--- src/rtl/uart_tx_frame_gen.sv ---
// +-----------------------------------------------------------------------------
// | Module   : uart_tx_frame_gen
// | Brief    : UART transmit framer: start, LSB-first data, optional parity, stop.
// |            Define UART_TX_TWO_STOP_EN to append a second stop bit (STOP2).
// | Revision : 1.0 - initial release
// +-----------------------------------------------------------------------------
`default_nettype none

module uart_tx_frame_gen #(
  parameter int DATA_WIDTH     = 8,
  parameter int PRESCALE_WIDTH = 6
) (
  input  logic                      clk,
  input  logic                      rst,
  input  logic [DATA_WIDTH-1:0]     p_data,
  input  logic                      data_valid,
  input  logic                      par_en,
  input  logic                      par_typ,
  input  logic [PRESCALE_WIDTH-1:0] prescale,
  output logic                      tx_out,
  output logic                      busy
);

  localparam int IDX_W = $clog2(DATA_WIDTH + 1);

  localparam logic [PRESCALE_WIDTH-1:0] c_min_prescale = PRESCALE_WIDTH'(2);
  localparam logic [PRESCALE_WIDTH-1:0] c_presc_one    = PRESCALE_WIDTH'(1);
  localparam logic [IDX_W-1:0]          c_idx_one      = IDX_W'(1);
  localparam logic [IDX_W-1:0]          c_last_idx     = IDX_W'(DATA_WIDTH - 1);

  typedef enum logic [2:0] {
    S_IDLE   = 3'd0,
    S_START  = 3'd1,
    S_DATA   = 3'd2,
    S_PARITY = 3'd3,
`ifdef UART_TX_TWO_STOP_EN
    S_STOP   = 3'd4,
    S_STOP2  = 3'd5
`else
    S_STOP   = 3'd4
`endif
  } state_t;

  state_t                    state_q,   state_d;
  logic [PRESCALE_WIDTH-1:0] cnt_q,     cnt_d;
  logic [IDX_W-1:0]          idx_q,     idx_d;
  logic [DATA_WIDTH-1:0]     data_q,    data_d;
  logic                      par_en_q,  par_en_d;
  logic                      par_typ_q, par_typ_d;
  logic [PRESCALE_WIDTH-1:0] presc_q,   presc_d;
  logic                      tx_q,      tx_d;
  logic                      busy_q,    busy_d;

  logic [PRESCALE_WIDTH-1:0] w_presc_eff;
  logic                      w_bit_done;
  logic                      w_data_bit;

  // Prescale values below 2 would make a bit shorter than the counter can resolve.
  assign w_presc_eff = (prescale < c_min_prescale) ? c_min_prescale : prescale;
  assign w_bit_done  = (cnt_q == (presc_q - c_presc_one));

  always_comb begin
    state_d   = state_q;
    cnt_d     = cnt_q;
    idx_d     = idx_q;
    data_d    = data_q;
    par_en_d  = par_en_q;
    par_typ_d = par_typ_q;
    presc_d   = presc_q;
    tx_d      = 1'b1;
    busy_d    = 1'b0;
    w_data_bit = 1'b0;

    if (state_q != S_IDLE) begin
      cnt_d = w_bit_done ? '0 : (cnt_q + c_presc_one);
    end

    case (state_q)
      S_IDLE: begin
        if (data_valid) begin
          data_d    = p_data;
          par_en_d  = par_en;
          par_typ_d = par_typ;
          presc_d   = w_presc_eff;
          cnt_d     = '0;
          idx_d     = '0;
          state_d   = S_START;
        end
      end
      S_START: begin
        if (w_bit_done) state_d = S_DATA;
      end
      S_DATA: begin
        if (w_bit_done) begin
          if (idx_q == c_last_idx) begin
            idx_d   = '0;
            state_d = par_en_q ? S_PARITY : S_STOP;
          end else begin
            idx_d = idx_q + c_idx_one;
          end
        end
      end
      S_PARITY: begin
        if (w_bit_done) state_d = S_STOP;
      end
      S_STOP: begin
`ifdef UART_TX_TWO_STOP_EN
        if (w_bit_done) state_d = S_STOP2;
`else
        if (w_bit_done) state_d = S_IDLE;
`endif
      end
`ifdef UART_TX_TWO_STOP_EN
      S_STOP2: begin
        if (w_bit_done) state_d = S_IDLE;
      end
`endif
      default: state_d = S_IDLE;
    endcase

    // Outputs are decoded from the next state so tx_out/busy leave a flop glitch-free.
    for (int i = 0; i < DATA_WIDTH; i++) begin
      if (idx_d == IDX_W'(i)) w_data_bit = data_d[i];
    end

    busy_d = (state_d != S_IDLE);
    case (state_d)
      S_START:  tx_d = 1'b0;
      S_DATA:   tx_d = w_data_bit;
      S_PARITY: tx_d = (^data_d) ^ par_typ_d;
      default:  tx_d = 1'b1;
    endcase
  end

  always_ff @(posedge clk or negedge rst) begin
    if (!rst) begin
      state_q   <= S_IDLE;
      cnt_q     <= '0;
      idx_q     <= '0;
      data_q    <= '0;
      par_en_q  <= 1'b0;
      par_typ_q <= 1'b0;
      presc_q   <= '0;
      tx_q      <= 1'b1;
      busy_q    <= 1'b0;
    end else begin
      state_q   <= state_d;
      cnt_q     <= cnt_d;
      idx_q     <= idx_d;
      data_q    <= data_d;
      par_en_q  <= par_en_d;
      par_typ_q <= par_typ_d;
      presc_q   <= presc_d;
      tx_q      <= tx_d;
      busy_q    <= busy_d;
    end
  end

  assign tx_out = tx_q;
  assign busy   = busy_q;

endmodule

`default_nettype wire

--- config.mk ---
export PLATFORM = ihp-sg13g2
export DESIGN_NAME = uart_tx_frame_gen
export DESIGN_NICKNAME = d
export VERILOG_FILES = /design/src/rtl/uart_tx_frame_gen.sv
export SDC_FILE = /design/constraint.sdc
export NUM_CORES = 1
export LEC_CHECK = 0
export BUFFER_PORTS_ARGS = -buffer_cell sg13g2_buf_2
export CORE_MARGIN = 22
export CORE_UTILIZATION = 35
export DETAILED_ROUTE_END_ITERATION = 8
export HOLD_SLACK_MARGIN = 0.02
export PLACE_DENSITY = 0.52
export SETUP_SLACK_MARGIN = 0.15
export SYNTH_ARGS = -nofsm -noshare
export SYNTH_HDL_FRONTEND = slang
export SYNTH_SLANG_ARGS = --single-unit
--- constraint.sdc ---
create_clock -name clk -period 2 [get_ports clk]
set_clock_uncertainty 0.1 [all_clocks]
set_input_delay 0.4 -clock clk [delete_from_list [all_inputs] [get_ports clk]]
set_output_delay 0.4 -clock clk [all_outputs]
set_load 0.01 [all_outputs]
Word-level counts from Yosys, hierarchy flattened. Index checks and enable logic that the tools add are counted.

Eq/ne operators: 16. Add/sub/neg operators: 3. Mux-type cells: 30. $lt $le $gt $ge: 1. Reductions and logical operators: 6. Bitwise gates (word level): 1.

Operator list (count): $mux 6 (5); $mux 3 (7); $eq 4x3->1 const B (5); $mux 8 (2); $pmux 3 s5 (1); $eq 3x2->1 const B (4); $mux 4 (3); $mux 1 (10); $eq 4x2->1 const B (2); $pmux 4 s2 (1); $reduce_xor 8->1 (1); $add 6x1->6 const B (1); $eq 3x1->1 const B (2); $eq 6x6->1 (1); $lt 6x2->1 const B (1); $reduce_bool 3->1 (2); $sub 6x1->6 const B (1); $add 4x1->4 const B (1); $eq 4x1->1 const B (1); $logic_not 4->1 (1); $eq 3x3->1 const B (1); $logic_not 3->1 (1); $pmux 1 s3 (1); $reduce_and 2->1 (1); $xor 1x1->1 (1).

Input bits: 19. Output and inout bits: 2. Word-level logic and storage cells: 66. Bits in registers: 31.

Longest topological paths before layout. Gate-level depths: netlist of run 1.

Word-level depth: 14. Gate-level depth with buffers: 9.

Worst setup path before layout of run 1. Ideal clock, no wire load.

Path kind: reg2reg. Start point: reg presc_q[2]. End point: reg tx_q (netlist: tx_out). Data required time: 1.762 ns. Cell stages (with the launch flop): 10. Arrival: 1.475 ns. Setup time: 0.138 ns. Period minus slack after synthesis: 1.713 ns. Path slack: 0.287 ns. Cell sequence: dfrbpq_1 nor4_2 xnor2_1 a221oi_1 nor4_2 mux2_2 mux2_1 nor3_2 nor4_2 a221oi_1.

Cells in the longest elaborated chain, start to end: 14.

RTL lines: start: declaration (line 50) `logic [PRESCALE_WIDTH-1:0] presc_q, presc_d;`; start signal: assignment (line 153) `presc_q <= presc_d;`; $sub 6x1->6 * (line 60) `assign w_bit_done = (cnt_q == (presc_q - c_presc_one));`; $eq 6x6->1 * (line 60); $mux 4 (line 94) `if (w_bit_done) begin`; $pmux 4 s2 (line 78) `case (state_q)`; $logic_not 4->1 (line 123) `if (idx_d == IDX_W'(i)) w_data_bit = data_d[i];`; $mux 1 (8 in series) (line 123); $pmux 1 s3 * (line 127) `case (state_d)`; end signal: assignment (line 154) `tx_q <= tx_d;`; end: declaration (line 51) `logic tx_q, tx_d;`.

Every way passes the cells marked *; elsewhere a longest branch is shown, timed or not. A chain may end at the register's enable or synchronous reset.

Worst setup path in the final report of run 1.
Start point: reg presc_q[0]. End point: reg tx_q (netlist: tx_out).

Same word-level chain as after synthesis.

==> impl_metrics.tcl, run 1 <==
set metrics [dict create \
    globalRoute.busiestLayer "Metal2" \
    post-synth-top-area-cell "dfrbpq_1" \
    power.static_leakage_nw 329 \
    most_used_cells_in_the_layout_excluding_fill_and_tap_cells "28 x dfrbpq_1, 22 x buf_2, 13 x o21ai_1, 13 x nor2_1, 13 x mux2_1" \
    postCtsHoldBufs 0 \
    pwr_density_cell_nw_per_um2 706 \
    worstSetupEndpointType "flip-flop" \
    drc_errors 0 \
    syn2layout_area_growth_pct 13.2 \
    fmax_mhz 556 \
    finalHoldViolations 0 \
    finalWorstPathRequiredPeriod_ps 1800 \
    final_hpwl_dp_um 4140 \
    synth.lib_cells_used.distinct 30 \
    postSynthRegisterBits 31 \
    ctsHtreeMaxLevel 3 \
    clock_tree.buffer_depth 2 \
    i_o_buffers 20 \
    boundaryPins 21 \
    data_arrival_time_of_the_worst_path_ps 1780 \
    synth_top_cell_area_share_pct 48.5 \
    timing.critical_path.from_type "flip-flop" \
    layout_commonest_cell "dfrbpq_1" \
    final.fill_count 522 \
    yosys_warnings 1 \
    metal2_usage_pct 10.1 \
    clock_transition_at_path_regs_ps 30 \
    insertion_delay_ps 230 \
    grt.metal4_usage_pct 0 \
    final_net_count 238 \
    core_um2 8530 \
    fin_cells 218 \
    via_to_cell_ratio 6.12 \
    vias_in_the_first_global_route 1419 \
    grt_first_pass_wirelength_um 8730 \
    layout-drive-gt1-share_pct 22.9 \
    clockRootBuffer "buf_4" \
    layout_worst_path_cycle_share_pct 89.9 \
    maxSlewHeadroom_pct 90.7 \
    timing.final.ws_setup_ps 202 \
    report.final.setup_viol 0 \
    drt-total-wl_um 5330 \
    ir_worst_vdd_v 0.00475 \
    syn-num-nets 195 \
    placed_cells 200 \
    starting_utilization_of_the_core_area_pct 36.7 \
    maxCapViolCount 0 \
    critPathMostFrequentCell "nor4_2" \
    gr_overflow_total 0 \
    detailed_place.area_um2 3340 \
    taps 0 \
    postSynthAreaPerCell_um2 17.8 \
    cts_sinks 31 \
    antenna_violating_nets_post_route 0 \
    critical_path.max_stage_delay_ps 230 \
    antennaDiodeCount 0 \
    drt-wirelength-per-cell_um 24.5 \
    grt_antenna_before_repair 0 \
    synthesis.instances 176 \
    globalRouteTotalUtil_pct 4.22 \
    maximum_number_of_pins_on_one_net_before_global_route_repair 9 \
    slew_viol_final 0 \
    worstPathRequired_ps 1980 \
    finalPower_mw 2.50 \
    worst_hold_path_type "reg -> reg" \
    dieWidth_um 139 \
    dieArea_um2 19200 \
    clock_tree_from_tritoncts "built" \
    layout.core_utilization_pct 41.5 \
    dr.first_iter.drc_count 54 \
    regArea_um2 1520 \
    unrepaired_setup_endpoints_after_global_routing "yes" \
    vias 1335 \
    std_cell_rows 24 \
    synth.yosys.seq_area_share_pct 48.5 \
    pins_over_their_fanout_limit 0 \
    worstPathCellList "nor4_2 > xnor2_1 > a221oi_1 > buf_2 > nor4_2 > mux2_2 > mux2_1 > nor3_2 > nor4_2 > a221oi_1" \
    die_h_um 139 \
    final_area_um2 3540 \
    yosys-top-cells-area "dfrbpq_1 49%, mux2_1 7.5%, xnor2_1 4.6%" \
    worst-slew-pin-transition_ps 233 \
    final_wtd_congestion 0.491 \
    grtUsagemetal3_pct 7.16 \
    cp_slowest_cell "mux2_2" \
    dr.pass1.iters 4 \
    tritoncts.num_buffers 9 \
    outcome "completed" \
    synth-main-ff-cell "dfrbpq_1" \
    worst_hold_slack_ps 226 \
    dp_worst_setup_slack_ps 111 \
    netlist_area_um2 3130 \
    final.setup.tns_ps 0 \
    worstPathMaxFanout 6 \
    critical_path_class "reg -> reg" \
    multi_input_comb_area_um2 1530 \
]
## where the power goes
group	switching, mW	internal, mW	total (mW)
Combinational	0.414	0.473	0.887
Sequential	0.136	1.17	1.31
Clock	0.141	0.165	0.307
## flip-flops by register name, indices dropped and copies added, names as in the netlist
signal,count
state_q,3
par_typ_q,1
data_q,8
par_en_q,1
tx_out,1
presc_q,6
busy,1
cnt_q,6
idx_q,4
## worst paths after layout
| check | startpoint | end | slack, ps | cells past startpoint |
|---|---|---|---|---|
| worst max-delay path | presc_q[0] | tx_out | 200 | 10 |
| worst max register to register | presc_q[0] | tx_out | 200 | 10 |
| max in group asynchronous | rst | state_q[2] | 1040 | 3 |
| worst min register to register | idx_q[3] | idx_q[3] | 230 | 1 |
| worst min-delay path | idx_q[3] | idx_q[3] | 230 | 1 |
| min in group asynchronous | rst | presc_q[5] | 330 | 1 |
## cell type report
cell class              count  share of cell area [%]
multi-input cells         132                    43.1
flip-flops and latches     31                    43.0
repair buffers             35                    8.50
clock buffers               9                    3.69
inverters                  10                    1.54
clock inverters             1                   0.154
## logic make-up after synthesis
kind of cell              share of synthesized area (%)
buffers and inverters                              2.67
DFF                                                48.5
and+or+nand+nor                                    22.5
xor gates and xnor gates                           5.57
AOI/OAI and AO/OA                                  10.0
muxes                                              10.7
## what timing repair did
item / in CTS / in global routing
gates cloned: 0 / 0
pin swaps: 1 / 9
gates resized for setup: 0 / 3
setup buffers: 1 / 7
setup endpoints to repair: 1 / 1
## worst max-delay path: cells and delay by family, from the launching register on
family / cells / cell delay (ps)
simple gates: 4 / 520
xor+xnor: 1 / 130
compound gates: 2 / 220
mux: 2 / 370
flops: 1 / 210
buf+inv: 1 / 110
## layer usage
| layer | vias up | routed length, um |
|---|---|---|
| Metal3 | 16 | 2520 |
| Metal5 | - | 0 |
| Metal2 | 595 | 2750 |
| Metal4 | 0 | 60 |
| Metal1 | 724 | - |
## synthesized netlist by cell type (all sizes together), types with 2 or more instances
| cell type | count |
|---|---|
| nor4 | 6 |
| dfrbpq | 31 |
| nor2b | 8 |
| xnor2 | 10 |
| xor2 | 2 |
| inv | 10 |
| o21ai | 13 |
| buf | 3 |
| nand2 | 14 |
| nand2b | 7 |
| and2 | 6 |
| mux2 | 18 |
| a221oi | 3 |
| or2 | 2 |
| nor2 | 13 |
| nor3 | 7 |
| nand3b | 2 |
| a22oi | 7 |
| a21oi | 7 |
| nand3 | 2 |
| and3 | 2 |
Note: power is estimated with default switching activity, not from simulation.
==> run 2: changes to the inputs <==
CORE_MARGIN = default   (was 22)
==> run 2 against run 1 <==
  * Clock power up 3%
  * Cell count up 0.46%
  * Critical endpoint unchanged
  * Global-route usage up 0.48 points
  * Utilization about the same
  * First-iteration DRC count down 26%
  * Die area down 13%
  * Non-clock buffer count up 1
==> impl_metrics.tcl, run 2 (synthesized netlist as in run 1, its figures left out) <==
set metrics [dict create \
    outcome "completed" \
    dr.first_iter.drc_count 40 \
    layout_commonest_cell "dfrbpq_1" \
    power.static_leakage_nw 327 \
    worstPathCellList "nor4_2 > xnor2_1 > a221oi_1 > buf_1 > nor4_2 > mux2_2 > a22oi_1 > nand3_1 > a221oi_1" \
    largest_register_ff_count 8 \
    cts_sinks 31 \
    crit_buf_inv 1 \
    grt_antenna_before_repair 0 \
    max_flop_register "data_q" \
    ctsHtreeMaxLevel 3 \
    final.fill_count 534 \
    final_area_um2 3550 \
    wl_metal2_um 2790 \
    rr_endpoint "tx_out" \
    timing.final.ws_setup_ps 180 \
    boundaryPins 21 \
    dr.pass1.iters 4 \
    maxSlewHeadroom_pct 89.2 \
    syn2layout_area_growth_pct 13.3 \
    dieArea_um2 16800 \
    antennaDiodeCount 0 \
    dp_worst_setup_slack_ps 132 \
    timing.reg2reg.worst_path_depth 9 \
    worstPathRequired_ps 1990 \
    insertion_delay_ps 230 \
    pins_over_their_fanout_limit 0 \
    i_o_buffers 20 \
    worst-slew-pin-transition_ps 272 \
    fmax_mhz 550 \
    final_hpwl_dp_um 4080 \
    report.final.setup_viol 0 \
    grt_first_pass_wirelength_um 8200 \
    regToRegStartpoint "presc_q[0]" \
    critical_path_class "reg -> reg" \
    std_cell_rows 24 \
    finalHoldViolations 0 \
    maximum_number_of_pins_on_one_net_before_global_route_repair 9 \
    largestRegisters "data_q (8), cnt_q (6), presc_q (6)" \
    layout_worst_path_cycle_share_pct 91.0 \
    globalRouteTotalUtil_pct 4.70 \
    clock_tree.buffer_depth 2 \
    final.setup.tns_ps 0 \
    wl_metal3_um 2510 \
    ir_worst_vdd_v 0.00876 \
    worst_hold_path_type "reg -> reg" \
    unrepaired_setup_endpoints_after_global_routing "yes" \
    detailed_place.area_um2 3350 \
    clock_tree_from_tritoncts "built" \
    cp_slowest_cell "mux2_2" \
    data_arrival_time_of_the_worst_path_ps 1810 \
    clock_transition_at_path_regs_ps 40 \
    endpoint "tx_out" \
    final_wtd_congestion 0.480 \
    gr_overflow_total 0 \
    taps 0 \
    tritoncts.num_buffers 9 \
    critical_path.max_stage_delay_ps 270 \
    clockRootBuffer "buf_4" \
    crit_cells 9 \
    cell_type_group_with_the_largest_total_delay_on_the_critical_path "simple AND/OR/NAND/NOR gates" \
    drc_errors 0 \
    layout.core_utilization_pct 41.6 \
    worstSetupEndpointType "flip-flop" \
    postCtsHoldBufs 0 \
    ff2ff_setup_slack_ps 180 \
    core_um2 8530 \
    drt-wirelength-per-cell_um 24.5 \
    slew_viol_final 0 \
    layout-drive-gt1-share_pct 21.9 \
    drt-total-wl_um 5360 \
    final_net_count 239 \
    vias 1335 \
    vias_in_the_first_global_route 1367 \
    dieWidth_um 130 \
    first_element_of_the_critical_path "presc_q[0]" \
    dr_wl_metal4_um 55 \
    finalWorstPathRequiredPeriod_ps 1820 \
    starting_utilization_of_the_core_area_pct 36.7 \
    pwr_density_cell_nw_per_um2 704 \
    timing.critical_path.from_type "flip-flop" \
    antenna_violating_nets_post_route 0 \
    most_used_cells_in_the_layout_excluding_fill_and_tap_cells "28 x dfrbpq_1, 20 x buf_2, 15 x buf_1" \
    maxCapViolCount 0 \
    die_h_um 130 \
    via_to_cell_ratio 6.10 \
    worstPathMaxFanout 6 \
]
run 2: stage by stage:
stage	power (mW)	hold slack [ps]	std cells
2_1_floorplan	1.99	188	176
3_3_place_gp	2.16	219	201
3_5_place_dp	2.18	216	201
4_1_cts	2.50	234	211
5_1_grt	2.67	244	219
6_report	2.50	227	219
run 2: final cells by class:
class | instances | area, um2 | share of cell area [%]
inverters | 10 | 54.4 | 1.53
clock buffers | 9 | 131 | 3.68
clock inverters | 1 | 5.44 | 0.153
flip-flops and latches | 31 | 1520 | 43.0
repair buffers | 36 | 305 | 8.59
multi-input cells | 132 | 1530 | 43.1
run 2: worst min-delay path by stage:
stage | start | end | slack, ps | cells after the start
3_3_place_gp | cnt_q[5] | cnt_q[5] | 220 | 2
2_1_floorplan | cnt_q[5] | cnt_q[5] | 190 | 2
3_5_place_dp | cnt_q[3] | cnt_q[3] | 220 | 1
4_1_cts | idx_q[3] | idx_q[3] | 230 | 1
6_report | idx_q[3] | idx_q[3] | 230 | 1
5_1_grt | par_en | par_en_q | 240 | 2
run 2: power breakdown:
group	switching (mW)	internal (mW)
sequential	0.139	1.17
clock	0.150	0.166
combinational	0.410	0.459
total	0.700	1.80
run 2: timing repair:
action,in CTS,in global routing
resized for setup,0,3
setup endpoints to repair,1,2
pin swaps,1,8
setup buffers,0,8
run 2: routing by layer:
| layer | vias to the layer above | part of all wire, % | track usage [%] |
|---|---|---|---|
| Metal1 | 727 | - | - |
| Metal5 | - | 0 | 0 |
| Metal4 | 0 | 1.0 | 0 |
| Metal3 | 12 | 47 | 8.17 |
| Metal2 | 596 | 52 | 10.9 |
==> run 3: changes to the inputs <==
GPL_ROUTABILITY_DRIVEN = 0   (was default)
RECOVER_POWER = 100   (was default)
==> run 3 against run 2 <==
  * Critical path depth unchanged
  * Via count decreased by 0.45%
  * Worst hold slack lost 1.3 ps
  * Clock power about the same
  * Design area decreased by 0.31%
  * Critical endpoint unchanged
==> impl_metrics.tcl, run 3 (synthesized netlist as in run 1, its figures left out) <==
set metrics [dict create \
    dr_wl_metal4_um 53 \
    antenna_violating_nets_post_route 0 \
    grt_antenna_before_repair 0 \
    maxSlewHeadroom_pct 89.2 \
    finalHoldViolations 0 \
    min_from "idx_q[3]" \
    dieWidth_um 130 \
    cts_sinks 31 \
    maximum_number_of_pins_on_one_net_before_global_route_repair 9 \
    outcome "completed" \
    regArea_um2 1520 \
    core_um2 8530 \
    layout_commonest_cell "dfrbpq_1" \
    boundaryPins 21 \
    ctsHtreeMaxLevel 3 \
    dr.first_iter.drc_count 40 \
    critical_path.max_stage_delay_ps 270 \
    worstPathCellList "nor4_2 > xnor2_1 > a221oi_1 > buf_1 > nor4_2 > mux2_2 > a22oi_1 > nand3_1 > a221oi_1" \
    layout.core_utilization_pct 41.4 \
    syn2layout_area_growth_pct 13.0 \
    layout-drive-gt1-share_pct 19.6 \
    largestRegisters "data_q (8), cnt_q (6), presc_q (6)" \
    antennaDiodeCount 0 \
    ff2ff_setup_slack_ps 180 \
    detailed_place.area_um2 3350 \
    clock_tree_from_tritoncts "built" \
    pins_over_their_fanout_limit 0 \
    maxCapViolCount 0 \
    worst_hold_path_type "reg -> reg" \
    worst_hold_path.endpoint "idx_q[3]" \
    finalWorstPathRequiredPeriod_ps 1820 \
    rr_endpoint "tx_out" \
    most_used_cells_in_the_layout_excluding_fill_and_tap_cells "28 x dfrbpq_1, 18 x buf_1, 17 x buf_2, 14 x mux2_1" \
    worstPathRequired_ps 1990 \
    layout_worst_path_cycle_share_pct 91.0 \
    die_h_um 130 \
    finalPower_mw 2.49 \
    ir_worst_vdd_v 0.00876 \
    timing.reg2reg.worst_path_depth 9 \
    gr_overflow_total 0 \
    final_area_um2 3540 \
    largest_register_ff_count 8 \
    drt-wirelength-per-cell_um 24.4 \
    drc_errors 0 \
    worst-slew-pin-transition_ps 272 \
    data_arrival_time_of_the_worst_path_ps 1810 \
    globalRouteTotalUtil_pct 4.70 \
    final_net_count 239 \
    power.static_leakage_nw 328 \
    wl_metal2_um 2780 \
    report.final.setup_viol 0 \
    final.setup.tns_ps 0 \
    tritoncts.num_buffers 9 \
    highest_layer "Metal4" \
    worstSetupEndpointType "flip-flop" \
    dr.pass1.iters 4 \
    final_hpwl_dp_um 4080 \
    taps 0 \
    clock_transition_at_path_regs_ps 40 \
    insertion_delay_ps 230 \
    fmax_mhz 550 \
    wl_metal3_um 2510 \
    pwr_density_cell_nw_per_um2 704 \
    multi_input_comb_area_um2 1520 \
    regToRegStartpoint "presc_q[0]" \
    timing.critical_path.from_type "flip-flop" \
    vias 1329 \
    dieArea_um2 16800 \
    starting_utilization_of_the_core_area_pct 36.7 \
    slew_viol_final 0 \
    drt-total-wl_um 5350 \
    i_o_buffers 20 \
    grt_first_pass_wirelength_um 8200 \
    max_flop_register "data_q" \
    cp_slowest_cell "mux2_2" \
    via_to_cell_ratio 6.07 \
    unrepaired_setup_endpoints_after_global_routing "yes" \
    holdPathStages 1 \
    final.fill_count 536 \
    worstPathMaxFanout 6 \
    clock_tree.buffer_depth 2 \
    std_cell_rows 24 \
    clockRootBuffer "buf_4" \
    critical_path_class "reg -> reg" \
    vias_in_the_first_global_route 1367 \
    postCtsHoldBufs 0 \
]
[run 3: layout make-up]
class,instances,share of cell area (%)
Clock buffer,9,3.69
Sequential cell,31,43.1
Timing Repair Buffer,36,8.47
Clock inverter,1,0.154
Multi-Input combinational cell,132,43.0
Inverter,10,1.54
[run 3: worst max-delay path: cells and delay by family (launching register included)]
| family | cells | cell delay [ps] |
|---|---|---|
| simple gates | 3 | 490 |
| compound gates | 3 | 360 |
| mux | 1 | 270 |
| flops | 1 | 210 |
| xor+xnor | 1 | 140 |
| buf+inv | 1 | 110 |
[run 3: where the power goes]
part,total [mW],internal (mW),switching (mW)
Combinational,0.861,0.452,0.409
Clock,0.316,0.166,0.150
Sequential,1.31,1.17,0.139
[run 3: worst max path at each step]
stage / startpoint / to / cells past startpoint
floorplan: presc_q[2] / tx_out / 9
global placement: presc_q[2] / tx_out / 9
detailed placement: presc_q[2] / tx_out / 9
CTS: presc_q[2] / tx_out / 9
global route: presc_q[0] / tx_out / 9
finish: presc_q[0] / tx_out / 9
[run 3: repair_timing]
item	in CTS	in global routing
setup buffers	0	8
pin swaps	1	8
gates resized for setup	0	3
endpoints found under the setup margin	1	2
[run 3: metal layers]
layer	up-vias	GRT usage [%]
Metal5	-	0
Metal4	0	0
Metal3	10	8.17
Metal2	592	10.9
Metal1	727	-
[run 3: metrics by stage]
| step | setup WS, ps | hold slack [ps] | std cells |
|---|---|---|---|
| 2_1_floorplan | 287 | 188 | 176 |
| 3_3_place_gp | 184 | 219 | 201 |
| 3_5_place_dp | 132 | 216 | 201 |
| 4_1_cts | 150 | 234 | 211 |
| 5_1_grt | 58.6 | 244 | 219 |
| 6_report | 180 | 226 | 219 |
